**config.mk**
```make
export PLATFORM = ihp-sg13g2
export DESIGN_NAME = bus_arbiter_rr
export DESIGN_NICKNAME = d
export VERILOG_FILES = /design/src/rtl/bus_arbiter_rr.sv
export SDC_FILE = /design/constraint.sdc
export NUM_CORES = 1
export LEC_CHECK = 0
export BUFFER_PORTS_ARGS = -buffer_cell sg13g2_buf_2
export CAP_MARGIN = 40
export CORE_MARGIN = 20
export CORE_UTILIZATION = 45
export DETAILED_ROUTE_END_ITERATION = 10
export PLACE_DENSITY = 0.63
export SLEW_MARGIN = 20
export SYNTH_ARGS = -nofsm -noshare
export SYNTH_HDL_FRONTEND = slang
export SYNTH_SLANG_ARGS = --single-unit
```
**constraint.sdc**
```tcl
create_clock -name clk -period 1.7 [get_ports clk]
set_input_delay 0.085 -clock clk [delete_from_list [all_inputs] [get_ports clk]]
set_output_delay 0.085 -clock clk [all_outputs]
set_load 0.02 [all_outputs]
```
**src/rtl/bus_arbiter_rr.sv**
```systemverilog
`default_nettype none
// ============================================================================
// Module   : bus_arbiter_rr
// Brief    : BARQ/BAGD bus arbiter with fixed-priority or round-robin grant,
//            programmable strobe delay/length and a reported grant timeout.
// Revision : 1.0 - initial release
// ============================================================================
module bus_arbiter_rr #(
  parameter int DEVICE_MAX_NUMBER = 4,
  parameter int PRIORITY_MODE     = 0,
  parameter int CLK_MAX_TIMEOUT   = 10,
  parameter int STROBE_DELAY      = 2,
  parameter int STROBE_LEN        = 2,
  localparam int c_id_w = (DEVICE_MAX_NUMBER > 1) ? $clog2(DEVICE_MAX_NUMBER) : 1
) (
  input  logic                         clk,
  input  logic                         rst_n,
  input  logic [DEVICE_MAX_NUMBER-1:0] barq_i,
  output logic [DEVICE_MAX_NUMBER-1:0] bagd_o,
  output logic                         target_ready_o,
  input  logic                         address_valid_i,
  output logic                         data_strobe_o,
  output logic                         busy_o,
  output logic [c_id_w-1:0]            grant_id_o,
  output logic                         error_o,
  output logic [c_id_w-1:0]            error_id_o
);

  typedef enum logic [2:0] {
    S_IDLE   = 3'd0,
    S_GRANT  = 3'd1,
    S_ADDR   = 3'd2,
    S_DELAY  = 3'd3,
    S_STROBE = 3'd4,
    S_END    = 3'd5
  } state_t;

  localparam logic [3:0]      c_dly_ld = 4'(STROBE_DELAY - 1);
  localparam logic [3:0]      c_len_ld = 4'(STROBE_LEN - 1);
  localparam logic [9:0]      c_tmo    = 10'(CLK_MAX_TIMEOUT);
  localparam logic [c_id_w:0] c_n      = (c_id_w + 1)'(DEVICE_MAX_NUMBER);

  state_t                         r_state, w_state_nxt;
  logic [DEVICE_MAX_NUMBER-1:0]   r_bagd, w_bagd_nxt;
  logic                           r_tready, w_tready_nxt;
  logic                           r_strobe, w_strobe_nxt;
  logic [c_id_w-1:0]              r_grant_id, w_grant_id_nxt;
  logic                           r_err, w_err_nxt;
  logic [c_id_w-1:0]              r_err_id, w_err_id_nxt;
  logic [3:0]                     r_dcnt, w_dcnt_nxt;
  logic [3:0]                     r_lcnt, w_lcnt_nxt;
  logic [9:0]                     r_tcnt, w_tcnt_nxt, w_tcnt_inc;
  logic                           w_timeout, w_abort;

  logic [c_id_w-1:0]              w_start, w_off, w_win;
  logic [DEVICE_MAX_NUMBER-1:0]   w_rot, w_onehot;
  logic [c_id_w:0]                w_sum;

  // Rotate requests so the search always starts at bit 0, then rotate back.
  always_comb begin
    w_rot = DEVICE_MAX_NUMBER'({barq_i, barq_i} >> w_start);
    w_off = '0;
    for (int i = DEVICE_MAX_NUMBER - 1; i >= 0; i--) begin
      if (w_rot[i]) w_off = c_id_w'(i);
    end
    w_sum = {1'b0, w_start} + {1'b0, w_off};
    if (w_sum >= c_n) w_sum = w_sum - c_n;
    w_win    = w_sum[c_id_w-1:0];
    w_onehot = '0;
    for (int i = 0; i < DEVICE_MAX_NUMBER; i++) begin
      w_onehot[i] = (w_win == c_id_w'(i));
    end
  end

  generate
    if (PRIORITY_MODE == 1) begin : g_rr
      localparam logic [c_id_w-1:0] c_last = c_id_w'(DEVICE_MAX_NUMBER - 1);
      logic [c_id_w-1:0] r_ptr;

      always_ff @(posedge clk or negedge rst_n) begin
        if (!rst_n) begin
          r_ptr <= '0;
        end else if ((r_state == S_IDLE) && (|barq_i)) begin
          r_ptr <= (w_win == c_last) ? '0 : w_win + 1'b1;
        end
      end

      assign w_start = r_ptr;
    end else begin : g_fixed
      assign w_start = '0;
    end
  endgenerate

  always_comb begin
    w_state_nxt    = r_state;
    w_bagd_nxt     = r_bagd;
    w_tready_nxt   = r_tready;
    w_strobe_nxt   = r_strobe;
    w_grant_id_nxt = r_grant_id;
    w_err_nxt      = 1'b0;
    w_err_id_nxt   = r_err_id;
    w_dcnt_nxt     = r_dcnt;
    w_lcnt_nxt     = r_lcnt;
    w_tcnt_nxt     = r_tcnt;
    w_tcnt_inc     = r_tcnt + 10'd1;
    w_timeout      = (w_tcnt_inc == c_tmo);
    w_abort        = ~|(barq_i & r_bagd);

    case (r_state)
      S_IDLE: begin
        if (|barq_i) begin
          w_state_nxt    = S_GRANT;
          w_bagd_nxt     = w_onehot;
          w_grant_id_nxt = w_win;
          w_tcnt_nxt     = '0;
        end
      end

      S_GRANT, S_ADDR, S_DELAY: begin
        w_tcnt_nxt = w_tcnt_inc;
        // Timeout outranks both a dropped request and a late address_valid.
        if (w_timeout || w_abort) begin
          w_state_nxt  = S_END;
          w_bagd_nxt   = '0;
          w_tready_nxt = 1'b0;
          w_strobe_nxt = 1'b0;
          if (w_timeout) begin
            w_err_nxt    = 1'b1;
            w_err_id_nxt = r_grant_id;
          end
        end else if (r_state == S_GRANT) begin
          w_tready_nxt = 1'b1;
          w_state_nxt  = S_ADDR;
        end else if (r_state == S_ADDR) begin
          if (address_valid_i) begin
            if (c_dly_ld == 4'd0) begin
              w_state_nxt  = S_STROBE;
              w_strobe_nxt = 1'b1;
              w_lcnt_nxt   = c_len_ld;
            end else begin
              w_state_nxt = S_DELAY;
              w_dcnt_nxt  = c_dly_ld;
            end
          end
        end else if (r_dcnt == 4'd1) begin
          w_state_nxt  = S_STROBE;
          w_strobe_nxt = 1'b1;
          w_lcnt_nxt   = c_len_ld;
        end else begin
          w_dcnt_nxt = r_dcnt - 4'd1;
        end
      end

      S_STROBE: begin
        if (r_lcnt == 4'd0) begin
          w_state_nxt  = S_END;
          w_bagd_nxt   = '0;
          w_tready_nxt = 1'b0;
          w_strobe_nxt = 1'b0;
        end else begin
          w_lcnt_nxt = r_lcnt - 4'd1;
        end
      end

      S_END: begin
        w_state_nxt = S_IDLE;
      end

      default: begin
        w_state_nxt = S_IDLE;
      end
    endcase
  end

  always_ff @(posedge clk or negedge rst_n) begin
    if (!rst_n) begin
      r_state    <= S_IDLE;
      r_bagd     <= '0;
      r_tready   <= 1'b0;
      r_strobe   <= 1'b0;
      r_grant_id <= '0;
      r_err      <= 1'b0;
      r_err_id   <= '0;
      r_dcnt     <= '0;
      r_lcnt     <= '0;
      r_tcnt     <= '0;
    end else begin
      r_state    <= w_state_nxt;
      r_bagd     <= w_bagd_nxt;
      r_tready   <= w_tready_nxt;
      r_strobe   <= w_strobe_nxt;
      r_grant_id <= w_grant_id_nxt;
      r_err      <= w_err_nxt;
      r_err_id   <= w_err_id_nxt;
      r_dcnt     <= w_dcnt_nxt;
      r_lcnt     <= w_lcnt_nxt;
      r_tcnt     <= w_tcnt_nxt;
    end
  end

  assign bagd_o         = r_bagd;
  assign target_ready_o = r_tready;
  assign data_strobe_o  = r_strobe;
  assign busy_o         = (r_state != S_IDLE);
  assign grant_id_o     = r_grant_id;
  assign error_o        = r_err;
  assign error_id_o     = r_err_id;

endmodule
`default_nettype wire

```
# --- Word-level counts from Yosys, hierarchy flattened ---
# Index checks and enable logic that the tools add are counted.
word_totals:
  register_bits: 32
  inputBits: 7
  output_inout_bits: 12
  wordCells: 104
classes:
  add_sub_neg: 4
  order_cmp: 1
  n_eq_ne: 25
  n_mux: 40
  n_bitwise: 3
  n_reduce_logical: 21
ops:
  columns: ["cell", "n"]
  rows:
  - ["$mux W4", 11]
  - ["$mux W3", 7]
  - ["$ne A2 B2 Y1 const B", 10]
  - ["$pmux W10 S2", 1]
  - ["$ne A3 B3 Y1 const B", 4]
  - ["$pmux W4 S3", 1]
  - ["$add A10 B1 Y10 const B", 1]
  - ["$eq A10 B4 Y1 const B", 1]
  - ["$mux W1", 10]
  - ["$mux W10", 1]
  - ["$mux W2", 5]
  - ["$ne A5 B5 Y1 const B", 2]
  - ["$reduce_and A5 Y1", 2]
  - ["$pmux W3 S3", 1]
  - ["$pmux W4 S2", 1]
  - ["$reduce_and A4 Y1", 2]
  - ["$reduce_or A4 Y1", 2]
  - ["$sub A4 B1 Y4 const B", 2]
  - ["$eq A3 B2 Y1 const B", 2]
  - ["$reduce_and A3 Y1", 2]
  - ["$reduce_and A6 Y1", 1]
  - ["$reduce_bool A3 Y1", 2]
  - ["$and A4 B4 Y4", 1]
  - ["$eq A2 B2 Y1 const B", 2]
  - ["other kinds (16)", 20]

# --- Longest topological paths before layout ---
# Gate-level depths: netlist of run 1.
logic_depth:
  word_depth: 9
  depth_mapped: 8

# --- Worst setup path before layout of run 1 ---
# Ideal clock, no wire load.
synth_timing:
  path_kind: "register to register"
  startpoint: "register r_tcnt[0]"
  endpoint: "register r_bagd[3] (netlist: bagd_o[3])"
  arrival_time_ps: 1193
  t_required_ps: 1581
  setup_slack_ps: 388
  stages_incl_launch_ff: 9
  path_buffers: 2
  period_less_slack_ps: 1312
  path_cell_list: "dfrbpq_1 and4_1 buf_8 a21oi_2 o21ai_1 or2_1 buf_2 nand3_1 mux2_1"
synth_via:
  elab_chain_len: 5
synth_lines:
  columns: ["item", "line_no", "text"]
  rows:
  - ["start: declaration", "52", "logic [9:0] r_tcnt, w_tcnt_nxt, w_tcnt_inc;"]
  - ["start signal: assignment", "197", "r_tcnt <= w_tcnt_nxt;"]
  - ["$add A10 B1 Y10", "105", "w_tcnt_inc = r_tcnt + 10'd1;"]
  - ["$eq A10 B4 Y1", "106", "w_timeout = (w_tcnt_inc == c_tmo);"]
  - ["$logic_or A1 B1 Y1", "122", "if (w_timeout || w_abort) begin"]
  - ["$ne A2 B2 Y1 (no source line)", null, null]
  - ["$reduce_and A4 Y1 (no source line)", null, null]
  - ["end signal: assignment", "189", "r_bagd <= w_bagd_nxt;"]
  - ["end: declaration", "44", "logic [DEVICE_MAX_NUMBER-1:0] r_bagd, w_bagd_nxt;"]
# Every way passes these cells.
# A chain may end at the register's enable or synchronous reset.

# --- Worst setup path after layout of run 1 ---
layout_timing:
  startpoint: "register r_tcnt[0]"
  endpoint: "register r_bagd[2] (netlist: bagd_o[2])"
# The elaborated chain is that of the path after synthesis.

==> results of run 1 <==
## worst max-delay path, cell delays in order, from the launching register on
cell      delay [ps]
dfrbpq_1         240
and4_1           270
a21oi_2           80
o21ai_1          220
or2_1            190
nand3_1          230
mux2_1           180
## power by group
part,switching (W),internal (W)
clock,0.000172,0.000193
combinational,0.000527,0.000326
sequential,0.000155,0.00135
total,0.000853,0.00186
## cell type report
type	instances	area share (%)
Timing Repair Buffer	28	6.88
Multi-Input combinational cell	152	41.3
Sequential cell	32	45.4
Inverter	17	2.68
Clock buffer	9	3.78
## flip-flops by register name (all words and copies together) (netlist names)
register	cells
error_o	1
grant_id_o	2
error_id_o	2
target_ready_o	1
r_tcnt	10
bagd_o	4
r_dcnt	4
data_strobe_o	1
r_state	3
r_lcnt	4
## stage by stage
step | utilization (%) | area, um^2
after floorplan | - | 3140
after global placement | 50.5 | 3330
after detailed placement | 50.5 | 3330
after CTS | 52.4 | 3460
after global routing | 52.4 | 3460
final | 52.4 | 3460
## worst min-delay path by stage
stage | from | endpoint | depth (start not counted)
after floorplan | rst_n | bagd_o[0] | 0
after global placement | r_lcnt[3] | r_lcnt[3] | 2
after detailed placement | r_lcnt[3] | r_lcnt[3] | 2
after CTS | barq_i[1] | grant_id_o[0] | 3
after global routing | barq_i[1] | grant_id_o[0] | 3
final | barq_i[1] | grant_id_o[0] | 3
## cell families after synthesis
logic type	Yosys count
and+or+nand+nor	91
AOI/OAI and AO/OA	54
DFF	32
buffers and inverters	22
muxes	6
xor gates and xnor gates	1
## routing by layer
layer | up-vias | global-route usage [%] | wire length [um]
Metal1 | 807 | - | -
Metal2 | 682 | 13.4 | 2910
Metal3 | 29 | 8.11 | 2440
Metal4 | 2 | 0 | 153
Metal5 | - | 0 | 9
## placed cells by master, fill, tap and decap left out, types with 3 or more instances in the layout
cell type	Yosys	routed
o21ai_1	32	32
dfrbpq_1	32	32
nand2_1	27	27
buf_2	1	19
nor2_1	17	17
inv_1	17	17
nand3_1	11	11
a21oi_1	11	11
nor3_1	10	10
buf_4	0	9
buf_1	3	9
mux2_1	6	6
or2_1	5	5
a22oi_1	5	5
nand4_1	4	4
nand2b_1	4	4
and2_1	3	3
nor4_1	3	3
a21o_1	3	3
nor2b_1	3	3
==> results.md, run 1 <==
* Crit Reg-Reg Startpoint: r_tcnt[0]
* Leakage at between 200 and 250 nW
* Clock Sinks at 32
* Post-CTS Hold Buffers at 0
* Primary FF master, synth: dfrbpq_1
* Total track usage at between 5 and 6%
* Final Hold Fails at 0
* Final Skew at just under 6 ps
* NumNets Final at roughly 250
* Hold Path Class: in -> reg
* Simple-gate share of the synthesized area at 24.8%
* Synth Warn # at 1
* Clock-pin slew on the worst setup and hold paths at ~40 ps
* Area of the mapped netlist at between 3000 and 4000 um^2
* N_taps at 0
* Setup CP Type: reg -> reg
* Router iterations before antenna repair at 4
* Reg-to-reg slack, setup at 180 ps
* Top cells by area, synth: dfrbpq_1 50%, o21ai_1 9.2%, nand2_1 6.2%
* Overall Power at between 0.002 and 0.003 W
* Max_cap viols at 0
* Post-placement worst setup slack at between 150 and 200 ps
* Rel. slew slack at 87.0%
* Ratio of cells with drive above 1 in the final layout at ~12%
* DP HPWL at approximately 4200 um
* Outcome: finished clean
* Initial core utilization at 47.7%
* Seq/Total Area, Yosys at 49.9%
* Final non-filler cell total at approximately 240
* Worst EP arrival at between 1500 and 2000 ps
* Period Utilization, post-route at between 80% and 90%
* CTS tree: done
* VDD IR max at 4.39 mV
* Pin count of the biggest net entering global routing at 9
* Routed Antenna Nets at 0
* RSZ-0062 raised after global routing: false
* Final setup fails at 0
* Netlist cell types at 26
* Yosys top cell area share at 49.9%
* Largest family of logic cells by synthesized area: simple AND/OR/NAND/NOR gates
* CP endpoint kind: flop
* Worst-path fanout max at 7
* Initial antenna violation count at 0
* Mux share of post-synthesis cell area at around 3.5%
* Post-synthesis net count at between 200 and 250
* Compound-gate portion of the synthesized area at ~17%
* Site Rows at 21
* Post-synthesis xor/xnor area fraction at less than 1%
* Area Overhead vs Synth at 9.99%
* Min Tclk post-route at 1520 ps
* Worst Setup EP: bagd_o[2]
* Crit. Startpoint: r_tcnt[0]
* Setup repair bufs after CTS at 0
* Clock buffer count from CTS at 9
* Clock tree buffer depth at 2
* Syn avg cell area at 15.3 um^2
* Resize count post-CTS at 0
* CORE AREA at ~6600 um^2
* Sum of negative setup slack at 0 ps
* Top cells by count, synth: 32 x dfrbpq_1, 32 x o21ai_1, 27 x nand2_1, 17 x inv_1, 17 x nor2_1
* DR WL/cell at approximately 23 um
* Die Y at ~120 um
* Reg2reg end: bagd_o[2]
* Pins over their fanout limit at 0
* Vias in the first global route at around 1500
* Flops & latches, synth at 32
* Clock Latency Late Sink at about 220 ps
* I/O pin total at 19
* Global route overflow at 0
* Power per cell area at roughly 790 nW/um^2
* Die footprint at 15300 um^2
* CP required at 1800 ps
* Placed insts at 229
* Max Fclk at around 0.66 GHz
* Yosys top cell by area: dfrbpq_1
* Multi-input logic area at ~1400 um^2
* Total number of vias at approximately 1500
* Filler cell count in the final layout at between 300 and 400
* # DRC at 0
* Placer congestion estimate at 0.492
* Worst-margin pin slew at approximately 330 ps
* H-tree lvl count at 3
* Worst setup SP type: flop
* R2R depth at 6
* Post-Route WL at around 5500 um
* WHS at between 50 and 60 ps
* Root buffer cell: buf_4
* Fin. max-slew vios at 0
* Worst setup margin at around 180 ps
* First-pass GRT wire length at around 9100 um
* DR iter-0 viols at 100
* Gate Count Post-Synth at just over 200
* Sequential Area at 1570 um^2
* Overall die width at about 120 um
* Drt via density at between 6 and 7
* Port bufs at 18
* Antenna cell count at 0
Note: power is estimated with default switching activity, not from simulation.
==> run 2: changes to the inputs <==
--- a/config.mk
+++ b/config.mk
@@ -8,9 +8,9 @@
 export BUFFER_PORTS_ARGS = -buffer_cell sg13g2_buf_2
 export CAP_MARGIN = 40
 export CORE_MARGIN = 20
-export CORE_UTILIZATION = 45
+export CORE_UTILIZATION = 35
 export DETAILED_ROUTE_END_ITERATION = 10
-export PLACE_DENSITY = 0.63
+export PLACE_DENSITY = 0.51
 export SLEW_MARGIN = 20
 export SYNTH_ARGS = -nofsm -noshare
 export SYNTH_HDL_FRONTEND = slang
==> run 2 against run 1 <==
Effect of this change:
- routed wire length up 1.2%
- combinational power up 0.5%
- die area rose by 19%
- global-route usage decreased by 0.62 points
- critical endpoint is now r_lcnt[0]
- non-clock buffer count increased by 1
- largest cell class unchanged
- critical path type unchanged
- final area up 0.16%
- highest routed layer unchanged
- sequential share of layout area is 0.071 points lower
- core utilization fell by 12 points
==> results.md, run 2 (synthesized netlist as in run 1, its figures left out) <==
* Multi-input logic area at 1430 um^2 (unchanged)
* Min Tclk post-route at 1510 ps (-17.3 ps)
* Final setup fails at 0 (unchanged)
* Site Rows at 24 (+14%)
* Overall die width at 135 um (+9.1%)
* Total number of vias at 1490 (-2.0%)
* RSZ-0062 raised after global routing: false
* Post-CTS Hold Buffers at 0 (unchanged)
* Most frequent cells in the layout: 32 x o21ai_1, 32 x dfrbpq_1, 27 x nand2_1, 18 x buf_2
* Area Overhead vs Synth at 10.2%
* Flop pwr share at 54.7% (-0.5 points)
* Final Skew at 4.60 ps (-1.19 ps)
* Crit Reg-Reg Startpoint: r_tcnt[0]
* NumNets Final at 248 (+0.40%)
* Root buffer cell: buf_4
* # DRC at 0 (unchanged)
* Placed cell area at 3330 um^2 (+0.16%)
* CP required at 1810 ps (about the same)
* Pins over their fanout limit at 0 (unchanged)
* Final Hold Fails at 0 (unchanged)
* H-tree lvl count at 3 (unchanged)
* Clock buffer count from CTS at 9 (unchanged)
* Die footprint at 18200 um^2 (+19%)
* Vias in the first global route at 1498 (-1.6%)
* Worst hold start: barq_i[1]
* Setup repair bufs after CTS at 0 (unchanged)
* DP HPWL at 4220 um (+0.20%)
* Outcome: finished clean
* CORE AREA at 8580 um^2 (+30%)
* Max_cap viols at 0 (unchanged)
* Port bufs at 18 (unchanged)
* Initial antenna violation count at 0 (unchanged)
* Pin count of the biggest net entering global routing at 9 (unchanged)
* Clock-pin slew on the worst setup and hold paths at 40 ps (about the same)
* Sequential Area at 1570 um^2 (unchanged)
* Final instance area at 3460 um^2 (+0.16%)
* Antenna cell count at 0 (unchanged)
* I/O pin total at 19 (unchanged)
* Router iterations before antenna repair at 4 (unchanged)
* Total track usage at 4.60% (-0.62 points)
* Filler cell count in the final layout at 553 (+45%)
* Crit. Startpoint: r_tcnt[0]
* Initial core utilization at 36.6% (-11 points)
* Clock Power Share at 13.5% (about the same)
* Die Y at 135 um (+9.1%)
* Post-Route WL at 5590 um (+1.2%)
* Ratio of cells with drive above 1 in the final layout at 11.7% (-0.47 points)
* Combinational share of power at 31.8% (+0.4 points)
* Clock Sinks at 32 (unchanged)
* Resize count post-CTS at 0 (unchanged)
* Rel. slew slack at 87.0% (about the same)
* Fin. max-slew vios at 0 (unchanged)
* Psw at 0.000833 W (-2.4%)
* Number of flip-flops in the largest register at 10 (unchanged)
* Worst-margin pin slew at 327 ps (+1.80 ps)
* Worst EP arrival at 1620 ps (about the same)
* Routed Antenna Nets at 0 (unchanged)
* First-pass GRT wire length at 8930 um (-1.7%)
* Clock tree buffer depth at 2 (unchanged)
* Drt via density at 6.23 (-2.4%)
* Internal power at 0.00187 W (+0.16%)
* Worst-path fanout max at 7 (unchanged)
* Reg-to-reg slack, setup at 190 ps (+20 ps)
* CP endpoint kind: flop
* Sum of negative setup slack at 0 ps (unchanged)
* Hold Path Class: in -> reg
* Setup CP Type: reg -> reg
* Max Fclk at 0.664 GHz (+1.1%)
* Worst setup SP type: flop
* Largest Register: r_tcnt
* DR WL/cell at 23.4 um (+0.81%)
* CTS tree: done
* DR iter-0 viols at 101 (+1.0%)
* Period Utilization, post-route at 88.6% (-1.0 points)
* Leakage at 329 nW (+57%)
* Global route overflow at 0 (unchanged)
* Switch share at 30.8% (-0.55 points)
* N_taps at 0 (unchanged)
* Power per cell area at 780 nW/um^2 (-0.78%)
* Placer congestion estimate at 0.469 (-4.6%)
* Clock Latency Late Sink at 220 ps (about the same)
* VDD IR max at 5.92 mV (+35%)
* Overall Power at 0.00270 W (-0.62%)
run 2: worst max-delay path, cell delays in order (launching register included):
cell      delay, ps
dfrbpq_1        240
and4_1          270
a21oi_2          80
o21ai_1         220
nand3_1         180
o21ai_1         250
mux2_1          150
run 2: final cells by class:
class / instances / share of cell area (%)
multi-input cells: 152 / 41.2
flip-flops and latches: 32 / 45.3
inverters: 17 / 2.67
clock buffers: 9 / 3.77
repair buffers: 29 / 7.02
run 2: power groups by stage:
| stage | logic [W] | clock network, W | registers [W] |
|---|---|---|---|
| after floorplan | 0.000549 | 0 | 0.00152 |
| after global placement | 0.000871 | 0 | 0.00149 |
| after detailed placement | 0.000866 | 0 | 0.00149 |
| after CTS | 0.000872 | 0.000379 | 0.00148 |
| after global routing | 0.000968 | 0.000407 | 0.00150 |
| final | 0.000858 | 0.000364 | 0.00148 |
run 2: path summary, 6_finish.rpt:
path	endpoint	cells after the start
hold reg to reg	r_lcnt[3]	2
setup reg to reg	r_lcnt[0]	6
hold / removal	grant_id_o[0]	3
min in group asynchronous	r_tcnt[3]	1
max in group asynchronous	r_tcnt[6]	2
setup / recovery	r_lcnt[0]	6
run 2: metrics by stage:
stage               utilization, %  setup WS (ps)  cells  hold slack (ps)
global route                  40.4           48.7    239             34.4
global placement              38.8            206    230              258
CTS                           40.4            180    239             35.1
floorplan                        -            388    206              182
finish                        40.4            194    239             44.1
detailed placement            38.8            198    230              261
run 2: per-layer routing:
metal / track usage, % / up-vias / wire (um)
Metal1: - / 814 / -
Metal2: 11.0 / 660 / 2890
Metal3: 7.76 / 14 / 2630
Metal4: 0 / 2 / 64
Metal5: 0 / - / 6
==> run 3: changes to the inputs <==
--- a/config.mk
+++ b/config.mk
@@ -7,10 +7,12 @@
 export LEC_CHECK = 0
 export BUFFER_PORTS_ARGS = -buffer_cell sg13g2_buf_2
 export CAP_MARGIN = 40
+export CELL_PAD_IN_SITES_DETAIL_PLACEMENT = 1
+export CELL_PAD_IN_SITES_GLOBAL_PLACEMENT = 1
 export CORE_MARGIN = 20
 export CORE_UTILIZATION = 35
 export DETAILED_ROUTE_END_ITERATION = 10
-export PLACE_DENSITY = 0.51
+export PLACE_DENSITY = 0.62
 export SLEW_MARGIN = 20
 export SYNTH_ARGS = -nofsm -noshare
 export SYNTH_HDL_FRONTEND = slang
==> run 3 against run 2 <==
Effect of this change:
- routed wire length rose by 16%
- worst setup slack got worse by 97 ps
- sequential cell count stayed put
- first-iteration DRC count rose by 37%
- power increased by 1.8%
- core utilization grew 0.085 points
- die area did not move
- final area up 0.21%
- critical path depth is the same
- final cell count is 0.42% higher
- fmax shrank 6.1%
- highest routed layer is now Metal4
==> results.md, run 3 (synthesized netlist as in run 1, its figures left out) <==
* Outcome: finished clean
* Final instance area at 3470 um^2 (+0.21%)
* DP HPWL at 4940 um (+17%)
* Area Overhead vs Synth at 10.4%
* Total number of vias at 1550 (+4.0%)
* Post-Route WL at 6510 um (+16%)
* I/O pin total at 19 (unchanged)
* Worst-margin pin slew at 376 ps (+48.7 ps)
* Largest Register: r_tcnt
* Clock-pin slew on the worst setup and hold paths at 40 ps (about the same)
* Filler cell count in the final layout at 625 (+13%)
* Clock buffer count from CTS at 9 (unchanged)
* Drt via density at 6.46 (+3.6%)
* Min Tclk post-route at 1600 ps (+97.4 ps)
* Pins over their fanout limit at 0 (unchanged)
* Site Rows at 24 (unchanged)
* Worst setup margin at 96.5 ps (-97.4 ps)
* Clock Latency Late Sink at 220 ps (about the same)
* Clock tree buffer depth at 2 (unchanged)
* Vias in the first global route at 1595 (+6.5%)
* Period Utilization, post-route at 94.3% (+5.7 points)
* Fin. max-slew vios at 0 (unchanged)
* Total track usage at 5.24% (+0.64 points)
* NumNets Final at 249 (+0.40%)
* DR WL/cell at 27.1 um (+16%)
* Initial core utilization at 36.6% (unchanged)
* R2R depth at 6 (unchanged)
* Worst setup SP type: flop
* Setup CP Type: reg -> reg
* Power per cell area at 792 nW/um^2 (+1.5%)
* Post-placement worst setup slack at 116 ps (-81.7 ps)
* Placer congestion estimate at 0.459 (-2.3%)
* Sum of negative setup slack at 0 ps (unchanged)
* CP required at 1800 ps (about the same)
* RSZ-0062 raised after global routing: false
* CORE AREA at 8580 um^2 (unchanged)
* Final non-filler cell total at 240 (+0.42%)
* Number of flip-flops in the largest register at 10 (unchanged)
* Post-Route Utilization at 40.4% (+0.085 points)
* # DRC at 0 (unchanged)
* Max_cap viols at 0 (unchanged)
* Placed insts at 231 (+0.43%)
* Resize count post-CTS at 0 (unchanged)
* Port bufs at 18 (unchanged)
* H-tree lvl count at 3 (unchanged)
* Placed cell area at 3340 um^2 (+0.22%)
* Routed Antenna Nets at 0 (unchanged)
* Die Y at 135 um (unchanged)
* Pin count of the biggest net entering global routing at 9 (unchanged)
* Final Hold Fails at 0 (unchanged)
* Setup repair bufs after CTS at 0 (unchanged)
* VDD IR max at 4.39 mV (-26%)
* Initial antenna violation count at 0 (unchanged)
* Most frequent cells in the layout: 32 x o21ai_1, 32 x dfrbpq_1, 27 x nand2_1, 18 x buf_2
* Rel. slew slack at 85.0% (-1.9 points)
* Clock Sinks at 32 (unchanged)
* Final setup fails at 0 (unchanged)
* First-pass GRT wire length at 10200 um (+15%)
* Max Fclk at 0.624 GHz (-6.1%)
* DR iter-0 viols at 138 (+37%)
* N_taps at 0 (unchanged)
* Antenna cell count at 0 (unchanged)
* Post-CTS Hold Buffers at 0 (unchanged)
* Overall die width at 135 um (unchanged)
* Final Skew at 5.31 ps (+0.711 ps)
* CTS tree: done
* Router iterations before antenna repair at 4 (unchanged)
* Leakage at 308 nW (-6.3%)
* CP endpoint kind: flop
* Root buffer cell: buf_4
* Worst EP arrival at 1710 ps (+90 ps)
* Die footprint at 18200 um^2 (unchanged)
* Hold Path Class: in -> async
* Worst-path fanout max at 7 (unchanged)
* Ratio of cells with drive above 1 in the final layout at 11.7% (-0.049 points)
* Global route overflow at 0 (unchanged)
## run 3: where the power goes
group,switching [W],total [W],internal (W)
logic,0.000545,0.000875,0.000330
clock network,0.000179,0.000372,0.000193
registers,0.000156,0.00150,0.00134
## run 3: stage by stage
stage	total power [W]	hold WS, ps
after floorplan	0.00206	182
after global placement	0.00234	260
after detailed placement	0.00239	267
after CTS	0.00277	39.3
after global routing	0.00292	35.2
final	0.00275	50.1
## run 3: critical path, cell delays in order, from the launching register on
cell and delay, ps:
dfrbpq_1 250, and4_1 270, a21oi_2 80, o21ai_1 280, or2_1 210, nand3_1 210, mux2_1 190
## run 3: routing by layer
layer | global-route usage, % | routed length (um) | vias to the layer above | part of all wire (%)
Metal3 | 7.46 | 2710 | 18 | 42
Metal5 | 0 | 0 | - | 0
Metal1 | - | - | 810 | -
Metal4 | 0 | 81 | 0 | 1.2
Metal2 | 14.4 | 3710 | 722 | 57
## run 3: worst paths after layout
path / start / endpoint / slack [ps]
min reg2reg: r_lcnt[3] / r_lcnt[3] / 270
min: rst_n / r_dcnt[1] / 50
max in group asynchronous: rst_n / error_id_o[1] / 1090
min in group clk: barq_i[1] / grant_id_o[0] / 50
max: r_tcnt[0] / bagd_o[2] / 100
max reg2reg: r_tcnt[0] / bagd_o[2] / 100
## run 3: final cells by class
type,count,area [um^2],area share [%]
clock buffer,9,131,3.77
sequential,32,1570,45.2
inverter,17,92.5,2.67
multi-input combinational,152,1430,41.2
timing repair buffer,30,250,7.22
